File: src/rtl/desserializador_7bits.sv
// desserializador_7bits
// Serial-in, parallel-out receiver for 7-bit column words. Each frame is a
// low start bit, seven data bits sent MSB first, and a high stop bit.
//
// Ports:
//   clk          - single clock, rising edge
//   reset        - synchronous, active-high
//   d            - serial line (idle high, start bit low)
//   lido         - consumer acknowledge: clears pronto and sobreposicao
//   bits         - last correctly framed word (bits[6] = first data bit)
//   pronto       - word available and not yet acknowledged
//   ocupado      - a frame is being received
//   erro_quadro  - one-cycle pulse when the stop bit is sampled low
//   sobreposicao - sticky overrun flag: an unacknowledged word was replaced
//
// Handshake: pronto rises on the edge that samples a good stop bit. The
// consumer holds lido high for at least one edge to take the word. A lido on
// the same edge as a new stop sample counts as taking the old word, so no
// overrun is flagged. All outputs are registered.
module desserializador_7bits #(
    parameter int CICLOS_POR_BIT = 1
) (
    input  logic       clk,
    input  logic       reset,
    input  logic       d,
    input  logic       lido,
    output logic [6:0] bits,
    output logic       pronto,
    output logic       ocupado,
    output logic       erro_quadro,
    output logic       sobreposicao
);

    localparam int         H    = CICLOS_POR_BIT / 2;
    localparam logic [7:0] N_M1 = 8'(CICLOS_POR_BIT - 1);
    // Only meaningful when H > 0; with H = 0 the INICIO state is never entered.
    localparam logic [7:0] H_M1 = (H > 0) ? 8'(H - 1) : 8'd0;

    localparam logic [1:0] OCIOSO = 2'd0;
    localparam logic [1:0] INICIO = 2'd1;
    localparam logic [1:0] DADOS  = 2'd2;
    localparam logic [1:0] PARADA = 2'd3;

    logic [1:0] estado;
    logic [7:0] cnt;
    logic [2:0] idx;
    logic [6:0] sr;
    // Set after a framing error; the line must be seen high once before a
    // new start bit is accepted, so a stuck-low line cannot retrigger.
    logic       espera_ocioso;

    always_ff @(posedge clk) begin
        if (reset) begin
            estado        <= OCIOSO;
            cnt           <= 8'd0;
            idx           <= 3'd0;
            sr            <= 7'd0;
            espera_ocioso <= 1'b0;
            bits          <= 7'd0;
            pronto        <= 1'b0;
            ocupado       <= 1'b0;
            erro_quadro   <= 1'b0;
            sobreposicao  <= 1'b0;
        end else begin
            erro_quadro <= 1'b0;

            // Acknowledge; a good stop sample later in this block overrides
            // pronto so the new word stays flagged.
            if (lido) begin
                pronto       <= 1'b0;
                sobreposicao <= 1'b0;
            end

            case (estado)
                OCIOSO: begin
                    cnt <= 8'd0;
                    idx <= 3'd0;
                    if (espera_ocioso) begin
                        if (d) espera_ocioso <= 1'b0;
                    end else if (!d) begin
                        ocupado <= 1'b1;
                        // With one cycle per bit the start bit is already
                        // confirmed on the detecting edge.
                        if (H == 0) estado <= DADOS;
                        else        estado <= INICIO;
                    end
                end

                INICIO: begin
                    if (cnt == H_M1) begin
                        cnt <= 8'd0;
                        if (!d) begin
                            estado <= DADOS;
                            idx    <= 3'd0;
                        end else begin
                            // Glitch: drop back silently.
                            estado  <= OCIOSO;
                            ocupado <= 1'b0;
                        end
                    end else begin
                        cnt <= cnt + 8'd1;
                    end
                end

                DADOS: begin
                    if (cnt == N_M1) begin
                        cnt <= 8'd0;
                        sr  <= {sr[5:0], d};
                        if (idx == 3'd6) estado <= PARADA;
                        else             idx    <= idx + 3'd1;
                    end else begin
                        cnt <= cnt + 8'd1;
                    end
                end

                PARADA: begin
                    if (cnt == N_M1) begin
                        cnt     <= 8'd0;
                        estado  <= OCIOSO;
                        ocupado <= 1'b0;
                        if (d) begin
                            bits   <= sr;
                            pronto <= 1'b1;
                            if (pronto && !lido) sobreposicao <= 1'b1;
                        end else begin
                            erro_quadro   <= 1'b1;
                            espera_ocioso <= 1'b1;
                        end
                    end else begin
                        cnt <= cnt + 8'd1;
                    end
                end

                default: begin
                    estado  <= OCIOSO;
                    ocupado <= 1'b0;
                end
            endcase
        end
    end

endmodule

File: config.mk
export PLATFORM = ihp-sg13g2
export DESIGN_NAME = desserializador_7bits
export DESIGN_NICKNAME = d
export VERILOG_FILES = /design/src/rtl/desserializador_7bits.sv
export SDC_FILE = /design/constraint.sdc
export NUM_CORES = 1
export LEC_CHECK = 0
export ABC_AREA = 1
export BUFFER_PORTS_ARGS = -buffer_cell sg13g2_buf_2
export CAP_MARGIN = 10
export CORE_MARGIN = 20
export CORE_UTILIZATION = 57
export CTS_BUF_LIST = sg13g2_buf_16
export DETAILED_ROUTE_END_ITERATION = 16
export HOLD_SLACK_MARGIN = 0.1
export PLACE_DENSITY_LB_ADDON = 0.1
export SLEW_MARGIN = 20
export SYNTH_ARGS = -nofsm -noshare
export SYNTH_HDL_FRONTEND = slang
export SYNTH_SLANG_ARGS = --single-unit
File: constraint.sdc
create_clock -name clk -period 1.1 [get_ports clk]
set_clock_uncertainty 0.1 [all_clocks]
set_input_delay 0.165 -clock clk [delete_from_list [all_inputs] [get_ports clk]]
set_output_delay 0.165 -clock clk [all_outputs]
set_load 0.05 [all_outputs]
* Word-level counts from Yosys, hierarchy flattened
Index checks and enable logic that the tools add are counted.
Widths: inputs -> output; s select.
** Word-level totals
- Register bits after elaboration :: 32
- Input port bits :: 4
- Output and inout bits :: 11
- Word-level logic and storage cells :: 77
** Operators by class
- Add/sub/neg operators :: 2
- Eq/ne operators :: 14
- Mux-type cells :: 34
- Bitwise gates (word level) :: 2
- Reductions and logical operators :: 15
** Operators with widths (number)
- $ne 2x2->1 const B :: 10
- $mux 1 :: 17
- $pmux 8 s2 :: 1
- $mux 2 :: 7
- $mux 3 :: 4
- $reduce_and 6->1 :: 2
- $pmux 3 s3 :: 1
- $add 8x1->8 const B :: 1
- $logic_not 8->1 :: 1
- $mux 8 :: 1
- $pmux 2 s4 :: 1
- $reduce_and 3->1 :: 2
- $reduce_bool 3->1 :: 2
- $reduce_or 3->1 :: 2
- $reduce_and 5->1 :: 1
- $eq 2x2->1 const B :: 2
- $add 3x1->3 const B :: 1
- $eq 3x3->1 const B :: 1
- $pmux 1 s3 :: 1
- $eq 2x1->1 const B :: 1
- $logic_not 2->1 :: 1
- $not 1->1 :: 2
- $pmux 1 s2 :: 1
- $reduce_and 2->1 :: 1
- 3 further kinds :: 3

* Logic depth before layout (Yosys ltp)
Gate-level depths: netlist (run 1).
- Word-level depth :: 6
- Gate-level depth with buffers :: 9
- Mapped depth without buffers :: 9

* Worst setup path before layout (run 1)
OpenSTA, ideal clock, no wires.
- Path type :: register to register
- Start point :: register cnt[0]
- End point :: register bits[0]
- Setup time :: 0.123 ns
- Arrival time :: 0.809 ns
- Data required time :: 0.877 ns
- Setup slack :: 0.067 ns
- Cell stages (with the launch flop) :: 9
- Buffers on the path :: 2
- Period minus slack after synthesis :: 1.033 ns
- Cells stage by stage :: dfrbpq_1 nor2_2 nand2_2 nor2_2 nand3_1 buf_4 buf_16 o21ai_1 a21oi_1
** Between the ends
- Word-level cells in the longest chain between the ends :: 2
** Ends and longest elaborated chain
- from (decl) :: line 45 : logic [7:0] cnt;
- from (signal assigned) :: line 101 : cnt <= cnt + 8'd1;
- from (signal assigned) :: line 112 : cnt <= cnt + 8'd1;
- from (signal assigned) :: line 130 : cnt <= cnt + 8'd1;
- $logic_not 8->1 :: line 117 : if (cnt == N_M1) begin
- $reduce_and 3->1 (no source line)
- to (signal assigned) :: line 122 : bits <= sr;
- to (decl) :: line 27 : output logic [6:0] bits,
No other way between the ends.
A chain may end at the register's enable or synchronous reset.

* Final worst setup path (run 1)
- Start point :: register cnt[0]
- End point :: register bits[5]
Same word-level chain as after synthesis.

==> impl.org, run 1 <==
** Final layout
- The net count of the finished layout is 243.
- In the layout the commonest cells are 32 x sg13g2_tiehi, 28 x sg13g2_dfrbpq_1, 27 x sg13g2_inv_1.
- Number of inserted diodes :: 0
- Register Area :: 0.00157 sq mm
- Excluding fillers, the count of instances in the completed layout stands at 237.
- Area taken by multi-input logic gates :: 985 sq um
- Relative to the synthesized area, the layout overhead comes to 31.0%.
- In the final layout, the share of cells above drive strength 1 is 0.219.
- Filler cell count :: 168
- The library cell used most frequently in the layout, excluding fill and tap cells, is sg13g2_tiehi.

** Drt
- Dividing the detail-routed wire length by the instance count gives 18.4 um.
- DRT Wirelength :: 4350 um
- Vias/cell :: 5.30
- Wire length on Metal3 :: 1700 um
- DRC violation count after routing :: 0
- Vias after detailed routing :: 1,257
- First drt pass iteration count :: 4
- For this block, wires on Metal2 add up to 2480 um.
- Once detail routing completed, the nets flagged for antenna violations numbered 0.
- After the first detailed-routing iteration, the DRC count stood at 53.
- The routed design uses 173 um of Metal4 wire.

** Synthesis
- The synthesized design contains 32 register bits.
- Synthesized area per cell :: 15.8 sq um
- For this run, the number of Yosys warnings is 1.
- Unique cell type count in the Yosys netlist :: 21
- After synthesis the cells add up to 0.00277 sq mm.
- Counting every instance in the synthesized netlist gives 175.
- Post-synthesis sequential area ratio :: 0.567

** Pwr
- The share of total power dissipated in combinational logic is 0.030.
- Share of total power in the clock network :: 0.477
- Of the total power, registers draw 0.493.
- Across the VDD grid, the largest voltage drop is 11,700 uV.
- Switching power summed over all nets :: 0.474 mW
- Internal power consumption :: 2.84 mW
- Switching Share :: 0.143
- For this design the static power due to leakage is 80.2 nW.
- For this design the ratio of total power to cell area is 913 mW/mm^2.

** Placed design
- Routability congestion estimate from global placement :: 0.473
- Cell count after placement :: 225
- Detailed placement ended at an HPWL of 3160 um.
- During placement, the flow inserted port buffers numbering 14.
- Prior to clock tree synthesis, the placed netlist has a worst setup slack of 0.0239 ns.

** CTS
- CTS placed an instance of sg13g2_buf_16 at the clock tree root.
- CTS saw 32 sinks.
- Clock tree from TritonCTS :: built
- Clock-pin slew reported for the worst setup and hold paths after clock tree synthesis :: 0.02 ns
- For the worst-skew pair, the clock arrives at the later sink with an insertion delay of 0.15 ns.
- In this run the deepest clock path goes through 2 buffers.
- The clock tree synthesis step divided the H-tree into 3 levels.
- Buffers inserted during clock tree synthesis total 9.

** Critical path
- Worst reg-to-reg setup slack :: 0.04 ns
- The worst register-to-register path ends at bits[5]$_SDFFE_PP0P_.
- Cell class contributing the biggest share of worst-path delay :: simple AND/OR/NAND/NOR gates
- Critical path type :: flip-flop to flip-flop
- In this run the worst path has a maximum fanout of 6.
- The worst setup path is launched from a flip-flop.
- STA classifies the critical path endpoint as a flip-flop.
- Required time at the worst-slack endpoint :: 1.03 ns
- The startpoint identified for the worst register-to-register timing path is cnt[0]$_SDFF_PP0_.
- Traced cell by cell, the critical path runs through nor2_2 -> nand2_2 -> nor2_2 -> nand3_1 -> buf_2 -> o21ai_1 -> a21oi_1.
- Worst setup path end :: bits[5]$_SDFFE_PP0P_
- The slowest stage of the critical path belongs to the cell sg13g2_dfrbpq_1.
- In this run the worst setup path begins at cnt[0]$_SDFF_PP0_.
- Together, buffers and inverters on the worst path number 1.
- Stage delay of the slowest cell on the critical path :: 0.19 ns
- Library cell appearing most often on the critical path :: sg13g2_nor2_2
- Stages on worst setup path :: 7
- STA puts the critical path data arrival time at 0.99 ns.
- For the worst flop-to-flop path, the logic depth is 7.

** Die
- Initial core utilization :: 0.623
- Vertical die dimension :: 110 um
- Area enclosed by the die boundary :: 0.0120 sq mm
- After floorplanning, the core was divided into 17 placement rows.
- Number of ports placed on the die boundary :: 15
- During tapcell insertion the tool placed 0 well taps.
- Area of the core :: 0.00444 sq mm
- Floorplan die width :: 110 um

** Timing
- Tcrit/Tclk final :: 0.965
- Max frequency :: 942 MHz
- Clock period minus worst slack :: 1.06 ns
- Final setup violation count :: 0
- Measured against its own limit, the worst slew margin works out to 0.931.
- Setup repair after global routing could not meet its margin everywhere.
- The number of max-fanout violations in the final report was 0.
- Worst-case setup margin in the final layout :: 0.0389 ns
- In the final timing run, aggregate negative setup slack is 0 ns.
- For the pin with the worst max-slew slack, the measured transition is 0.173 ns.
- The number of max-slew violations in the final report is 0.
- Count of endpoints failing hold in the final timing report :: 0

** Global route
- The number of global-route vias before repair is 1,225.
- Number of antenna violations at the first check in global routing :: 0
- The total overflow left after global routing is 0.
- The first global-routing pass estimated 6900 um of wire.
- Tot GR Track Use :: 0.0511
- Largest net degree at the start of global routing :: 9

** Run status
- The run finished with clean final reports.

** Flow run
- The tool flagged a number of max-cap violations equal to 0.

** Hold path
- The path class of the tightest hold or removal check is primary input to flip-flop.
-- metal layers --
layer,global-route usage,share of wire
Metal2,0.139,0.57
Metal3,0.0730,0.39
Metal4,0.00158,0.040
Metal5,0,0
-- tightest hold or removal path, cell delays in order --
cell and delay [ns]:
sg13g2_buf_2 0.05, sg13g2_inv_1 0.03, sg13g2_a21oi_1 0.06, sg13g2_nor2_1 0.03
-- Yosys cell counts, drive strengths merged --
cell	instances	area, sq um
a21oi	25	227
and2	1	9.07
buf	5	88.9
dfrbpq	32	1570
inv	28	152
nand2	22	167
nand2b	1	9.07
nand3	8	72.6
nand3b	1	12.7
nand4	1	10.9
nor2	21	171
nor2b	6	61.7
nor3	6	54.4
nor4	1	10.9
o21ai	16	145
tiehi	1	7.26
-- area by class of cell --
| cell class | count | area share |
|---|---|---|
| Timing Repair Buffer | 27 | 0.0746 |
| Sequential cell | 32 | 0.434 |
| Inverter | 28 | 0.0425 |
| Multi-Input combinational cell | 109 | 0.272 |
| Tie cell | 32 | 0.0641 |
| Clock buffer | 9 | 0.113 |
-- power by group through the flow --
stage / clock, mW / sequential, mW / combinational (mW)
after floorplan: 0 / 1.64 / 0.0637
after global placement: 0 / 1.64 / 0.0849
after detailed placement: 0 / 1.64 / 0.0886
after CTS: 1.59 / 1.63 / 0.0923
after global routing: 1.63 / 1.63 / 0.113
final: 1.58 / 1.63 / 0.0999
-- through the flow --
stage                     instance area (sq um)  hold WS [ns]   util  total power [mW]
after floorplan                            2990         0.158      -              1.71
after global placement                     3120         0.169  0.703              1.73
after detailed placement                   3120         0.178  0.703              1.73
after CTS                                  3550         0.115  0.799              3.31
after global routing                       3630         0.116  0.816              3.38
final                                      3630         0.124  0.816              3.31
-- worst min path at each step --
stage / start / end / slack [ns] / cells past startpoint
after global placement: cnt[0]$_SDFF_PP0_ / cnt[0]$_SDFF_PP0_ / 0.17 / 1
after floorplan: cnt[0]$_SDFF_PP0_ / cnt[0]$_SDFF_PP0_ / 0.16 / 1
after CTS: lido / sobreposicao$_SDFF_PP0_ / 0.12 / 4
after detailed placement: bits[2]$_SDFFE_PP0P_ / bits[2]$_SDFFE_PP0P_ / 0.18 / 2
after global routing: lido / sobreposicao$_SDFF_PP0_ / 0.12 / 4
final: lido / sobreposicao$_SDFF_PP0_ / 0.12 / 4
-- what timing repair did --
action	in CTS	in global routing
setup buffers	0	2
hold endpoints to repair	2	0
hold buffers	1	0
endpoints found under the setup margin	0	24
gates resized for setup	0	19
-- flip-flops by register name, summed over array words and instances (netlist names) --
register	flops
bits	7
cnt	8
erro_quadro	1
espera_ocioso	1
estado	2
idx	3
ocupado	1
pronto	1
sobreposicao	1
sr	7
-- cells by family after synthesis --
group | count (synthesis) | share of synthesized area
AO/OA/AOI/OAI | 41 | 0.134
AND/OR/NAND/NOR | 68 | 0.209
buffers and inverters | 33 | 0.0872
other | 1 | 0.00262
flip-flops | 32 | 0.567
No activity file was read; power rests on OpenSTA's default activity.
==> run 2: changes to the inputs <==
ABC_AREA = not set   (was 1)
==> impl.org, run 2 <==
** Die
- Well tap count :: 0 (unchanged)
- The vertical extent of the die is 110 um (+0.13%).
- Floorplan die width :: 110 um (+0.13%)
- The boundary pin count came to 15 (unchanged).
- The starting utilization of the core area was 0.621 (-0.00186).
- The area of the core region was 0.00447 sq mm (+0.69%).
- The area of the die is 0.0121 sq mm (+0.26%).
- Number of rows in the core area :: 17 (unchanged)

** Critical path
- Sort of element at the start of the critical path :: flip-flop
- Type of element capturing the critical path :: flip-flop
- Data arrival time of the worst path :: 1.06 ns (+0.07 ns)
- Required time at the worst-slack endpoint :: 1.03 ns (about the same)
- The highest net fanout along the worst path is 7 (+1).
- Critical path type :: flip-flop to flip-flop

** Placed design
- The number of port buffers is 14 (unchanged).
- Routability congestion estimate from global placement :: 0.473 (about the same)
- The total placed instance area came to 0.00324 sq mm (+3.9%).
- HPWL Detailed :: 3680 um (+17%)

** Pwr
- The power per cell area came to 890 mW/mm^2 (-2.6%).
- The leakage power summed over all cells was 81.1 nW (+1.1%).
- Part of the total power dissipated in combinational logic :: 0.026 (-0.004)
- The sequential share of power is 0.484 (-0.009).
- The peak supply drop is 6160 uV (-48%).
- The fraction of power spent switching nets is 0.144 (+0.000662).
- Internal power consumption :: 2.83 mW (-0.30%)
- The total net switching power is 0.475 mW (+0.24%).
- Share of total power in the clock network :: 0.490 (+0.013)

** Synthesis
- Synth Flop Type :: sg13g2_dfrbpq_1
- Cell Area, Synth :: 0.00278 sq mm (+0.39%)
- Synthesized area per cell :: 18.8 sq um (+19%)
- FF+latch count, synth :: 32 (unchanged)
- Top area cells in the synthesized netlist :: sg13g2_dfrbpq_1 56%, sg13g2_mux2_1 8.5%, sg13g2_nor2b_1 4.6%
- Commonest cells in the netlist :: 32 x sg13g2_dfrbpq_1, 15 x sg13g2_nor2_1, 14 x sg13g2_nor2b_1
- Share of Yosys cell area claimed by the top area cell type :: 0.564 (-0.00222)
- The synthesized netlist cell count came to 148 (-15%).
- The synthesized design spends more area on one cell type than any other, namely sg13g2_dfrbpq_1.
- Post-synthesis sequential area ratio :: 0.564 (-0.00222)
- The number of distinct standard cells referenced by the synthesized netlist is 27 (+29%).
- The Yosys warning count came to 1 (unchanged).
- Library cell with the highest instance count after synthesis :: sg13g2_dfrbpq_1

** Final layout
- Fin area :: 0.00371 sq mm (+2.4%)
- Flip-flop count of the largest register, all copies and words added :: 8 (unchanged)
- Fraction of final layout cells sized beyond drive strength 1 :: 0.175 (-0.0445)
- The count of nets after finishing was 222 (-8.6%).
- Compared with the post-synthesis result, the final layout area differs by 33.6%.
- Leaving out fill and tap cells, the most frequent cell in the layout is sg13g2_tiehi.
- The number of filler cells placed in the layout was 140 (-17%).
- Leaving out fill and tap cells, the most frequent cells in the layout are 32 x sg13g2_tiehi, 27 x sg13g2_dfrbpq_1, 18 x sg13g2_buf_2.
- Number of inserted diodes :: 0 (unchanged)
- The largest registers in the layout are cnt x8, bits x7, sr x7.
- Ranked by flip-flop count, first place goes to cnt.

** CTS
- The insertion delay of the later-clocked pin in the worst-skew pair is 0.16 ns (about the same).
- In this run the clock root is driven by a sg13g2_buf_16.
- Count of clock tree sinks :: 32 (unchanged)
- TritonCTS built the clock tree.
- The number of buffers created by CTS came to 9 (unchanged).
- Setup bufs post-CTS :: 0 (unchanged)
- The maximum level of the CTS H-tree came to 3 (unchanged).
- Deepest clock path buffer count :: 2 (unchanged)
- The number of hold buffers added after cts was 0 (-1).
- The post-CTS clock slew at the launch and capture registers of the worst setup and hold paths is 0.02 ns (about the same).

** Timing
- Final setup violation count :: 14 (+14)
- The final cycle utilization of the critical path came to 1.02 (+0.0588).
- Worst-case setup margin in the final layout :: -0.0258 ns (-0.0647 ns)
- The time the final worst path needs with I/O delays and setup is 1.13 ns (+0.0647 ns).
- The total negative slack was -0.162 ns (-0.162 ns).
- Count of endpoints failing hold in the final timing report :: 0 (unchanged)
- Worst-case headroom to the max-slew limit :: 0.921 (-0.0102)
- Worst hold slack after final layout :: 0.118 ns (-0.00555 ns)
- The timing-limited maximum frequency was 888 MHz (-5.7%).
- Setup repair after global routing could not meet its margin everywhere.
- Final-report max-slew violation count :: 0 (unchanged)
- Worst Tran Pin Value :: 0.199 ns (+0.0256 ns)
- The number of max-fanout violations in the final report is 0 (unchanged).

** Drt
- The post-detailed-route DRC marker count is 0 (unchanged).
- The total wirelength of the detailed-routed design is 4790 um (+10%).
- Initial detailed-routing violation count :: 64 (+21%)
- The via count normalized by instance count is 5.59 (+5.4%).
- The remaining antenna violation count is 0 (unchanged).
- Post-detailed-route wirelength per cell :: 21.5 um (+17%)
- The total via count after detailed routing was 1,247 (-0.80%).
- First drt pass iteration count :: 4 (unchanged)

** Run status
- The final reports fail on negative setup slack.
- The run finished, with violations left.

** Hold path
- Hold Path Class :: primary input to flip-flop

** Global route
- The initial antenna violation count came to 0 (unchanged).
- Tot GR Track Use :: 0.0578 (+0.00667)
- The largest net degree at the start of global routing came to 9 (unchanged).
- The global routing Metal4 resource utilization came to 0 (-0.00158).
- Most heavily used metal layer in global routing :: Metal2
- Via count of the first global-routing pass :: 1,185 (-3.3%)
- Grt total ovfl :: 0 (unchanged)
- The fraction of Metal2 tracks used by global routing is 0.165 (+0.0265).
- The Metal3 global-route usage was 0.0777 (+0.00472).
- The wire length of the first global-routing pass was 7420 um (+7.6%).

** Flow run
- Number of maximum-capacitance violations :: 0 (unchanged)
run 2: cell types whose count changed in the layout (fill, tap and decap cells not counted), moves of 3 or more:
cell            delta
sg13g2_mux2_1     +13
sg13g2_nand2_2     -7
sg13g2_a21oi_1    -16
sg13g2_o21ai_1    -10
sg13g2_nand2_1     -4
sg13g2_xor2_1      +5
sg13g2_inv_1      -18
sg13g2_nor2b_2     -3
sg13g2_buf_1      +11
sg13g2_nor2_2      -6
sg13g2_nand3_1     -4
sg13g2_nor2b_1    +11
sg13g2_nand4_1     +3
run 2: path summary, 6_finish.rpt:
check	startpoint	to	slack (ns)	cells after the start
worst max-delay path	cnt[5]$_SDFF_PP0_	bits[3]$_SDFFE_PP0P_	-0.03	5
worst min-delay path	lido	sobreposicao$_SDFF_PP0_	0.12	4
worst max register to register	cnt[5]$_SDFF_PP0_	bits[3]$_SDFFE_PP0P_	-0.03	5
worst min register to register	sobreposicao$_SDFF_PP0_	sobreposicao$_SDFF_PP0_	0.18	2
run 2: power groups by stage:
| stage | Sequential (mW) | Combinational (mW) | Clock, mW |
|---|---|---|---|
| after floorplan | 1.61 | 0.0592 | 0 |
| after global placement | 1.61 | 0.0783 | 0 |
| after detailed placement | 1.61 | 0.0820 | 0 |
| after CTS | 1.60 | 0.0822 | 1.64 |
| after global routing | 1.60 | 0.0960 | 1.69 |
| final | 1.60 | 0.0863 | 1.62 |
run 2: through the flow:
| step | worst slack (ns) | instances | utilization | total power, mW |
|---|---|---|---|---|
| 4_1_cts | -0.0372 | 223 | 0.826 | 3.32 |
| 5_1_grt | -0.0936 | 223 | 0.830 | 3.38 |
| 2_1_floorplan | -0.0310 | 179 | - | 1.67 |
| 3_3_place_gp | -0.00195 | 207 | 0.725 | 1.69 |
| 3_5_place_dp | -0.0149 | 207 | 0.725 | 1.69 |
| 6_report | -0.0258 | 223 | 0.830 | 3.30 |
run 2: final cells by class:
type                       instances  area, sq um  area share
inverter                           2         10.9     0.00293
tie                               32          232      0.0626
clock inverter                     7         38.1      0.0103
timing repair buffer              37          316      0.0850
multi-input combinational        104         1130       0.304
sequential                        32         1580       0.425
clock buffer                       9          408       0.110
run 2: what timing repair did:
action                                  CTS  global route
pin swaps                                 2             3
endpoints found under the setup margin   14            25
resized for setup                         2             6
run 2: cell families (layout without fill, tap and decap cells):
kind of cell / Yosys count / in the layout / synth area share
compound gates: 16 / 16 / 0.0562
flops: 32 / 32 / 0.564
mux: 13 / 13 / 0.0849
other cells: 1 / 32 / 0.00261
xor+xnor: 7 / 7 / 0.0366
buf+inv: 11 / 55 / 0.0307
simple gates: 68 / 68 / 0.225
run 2: critical path, cell delays in order, from the launching register on:
cell,delay [ns]
sg13g2_dfrbpq_2,0.18
sg13g2_nor4_2,0.17
sg13g2_and2_1,0.13
sg13g2_nand4_1,0.13
sg13g2_buf_4,0.14
sg13g2_mux2_1,0.14
run 2: metal layers:
metal	wire (um)	vias up	share of wire
Metal4	245	0	0.051
Metal5	0	-	0
Metal3	1720	46	0.36
Metal2	2830	552	0.59
Metal1	-	649	-
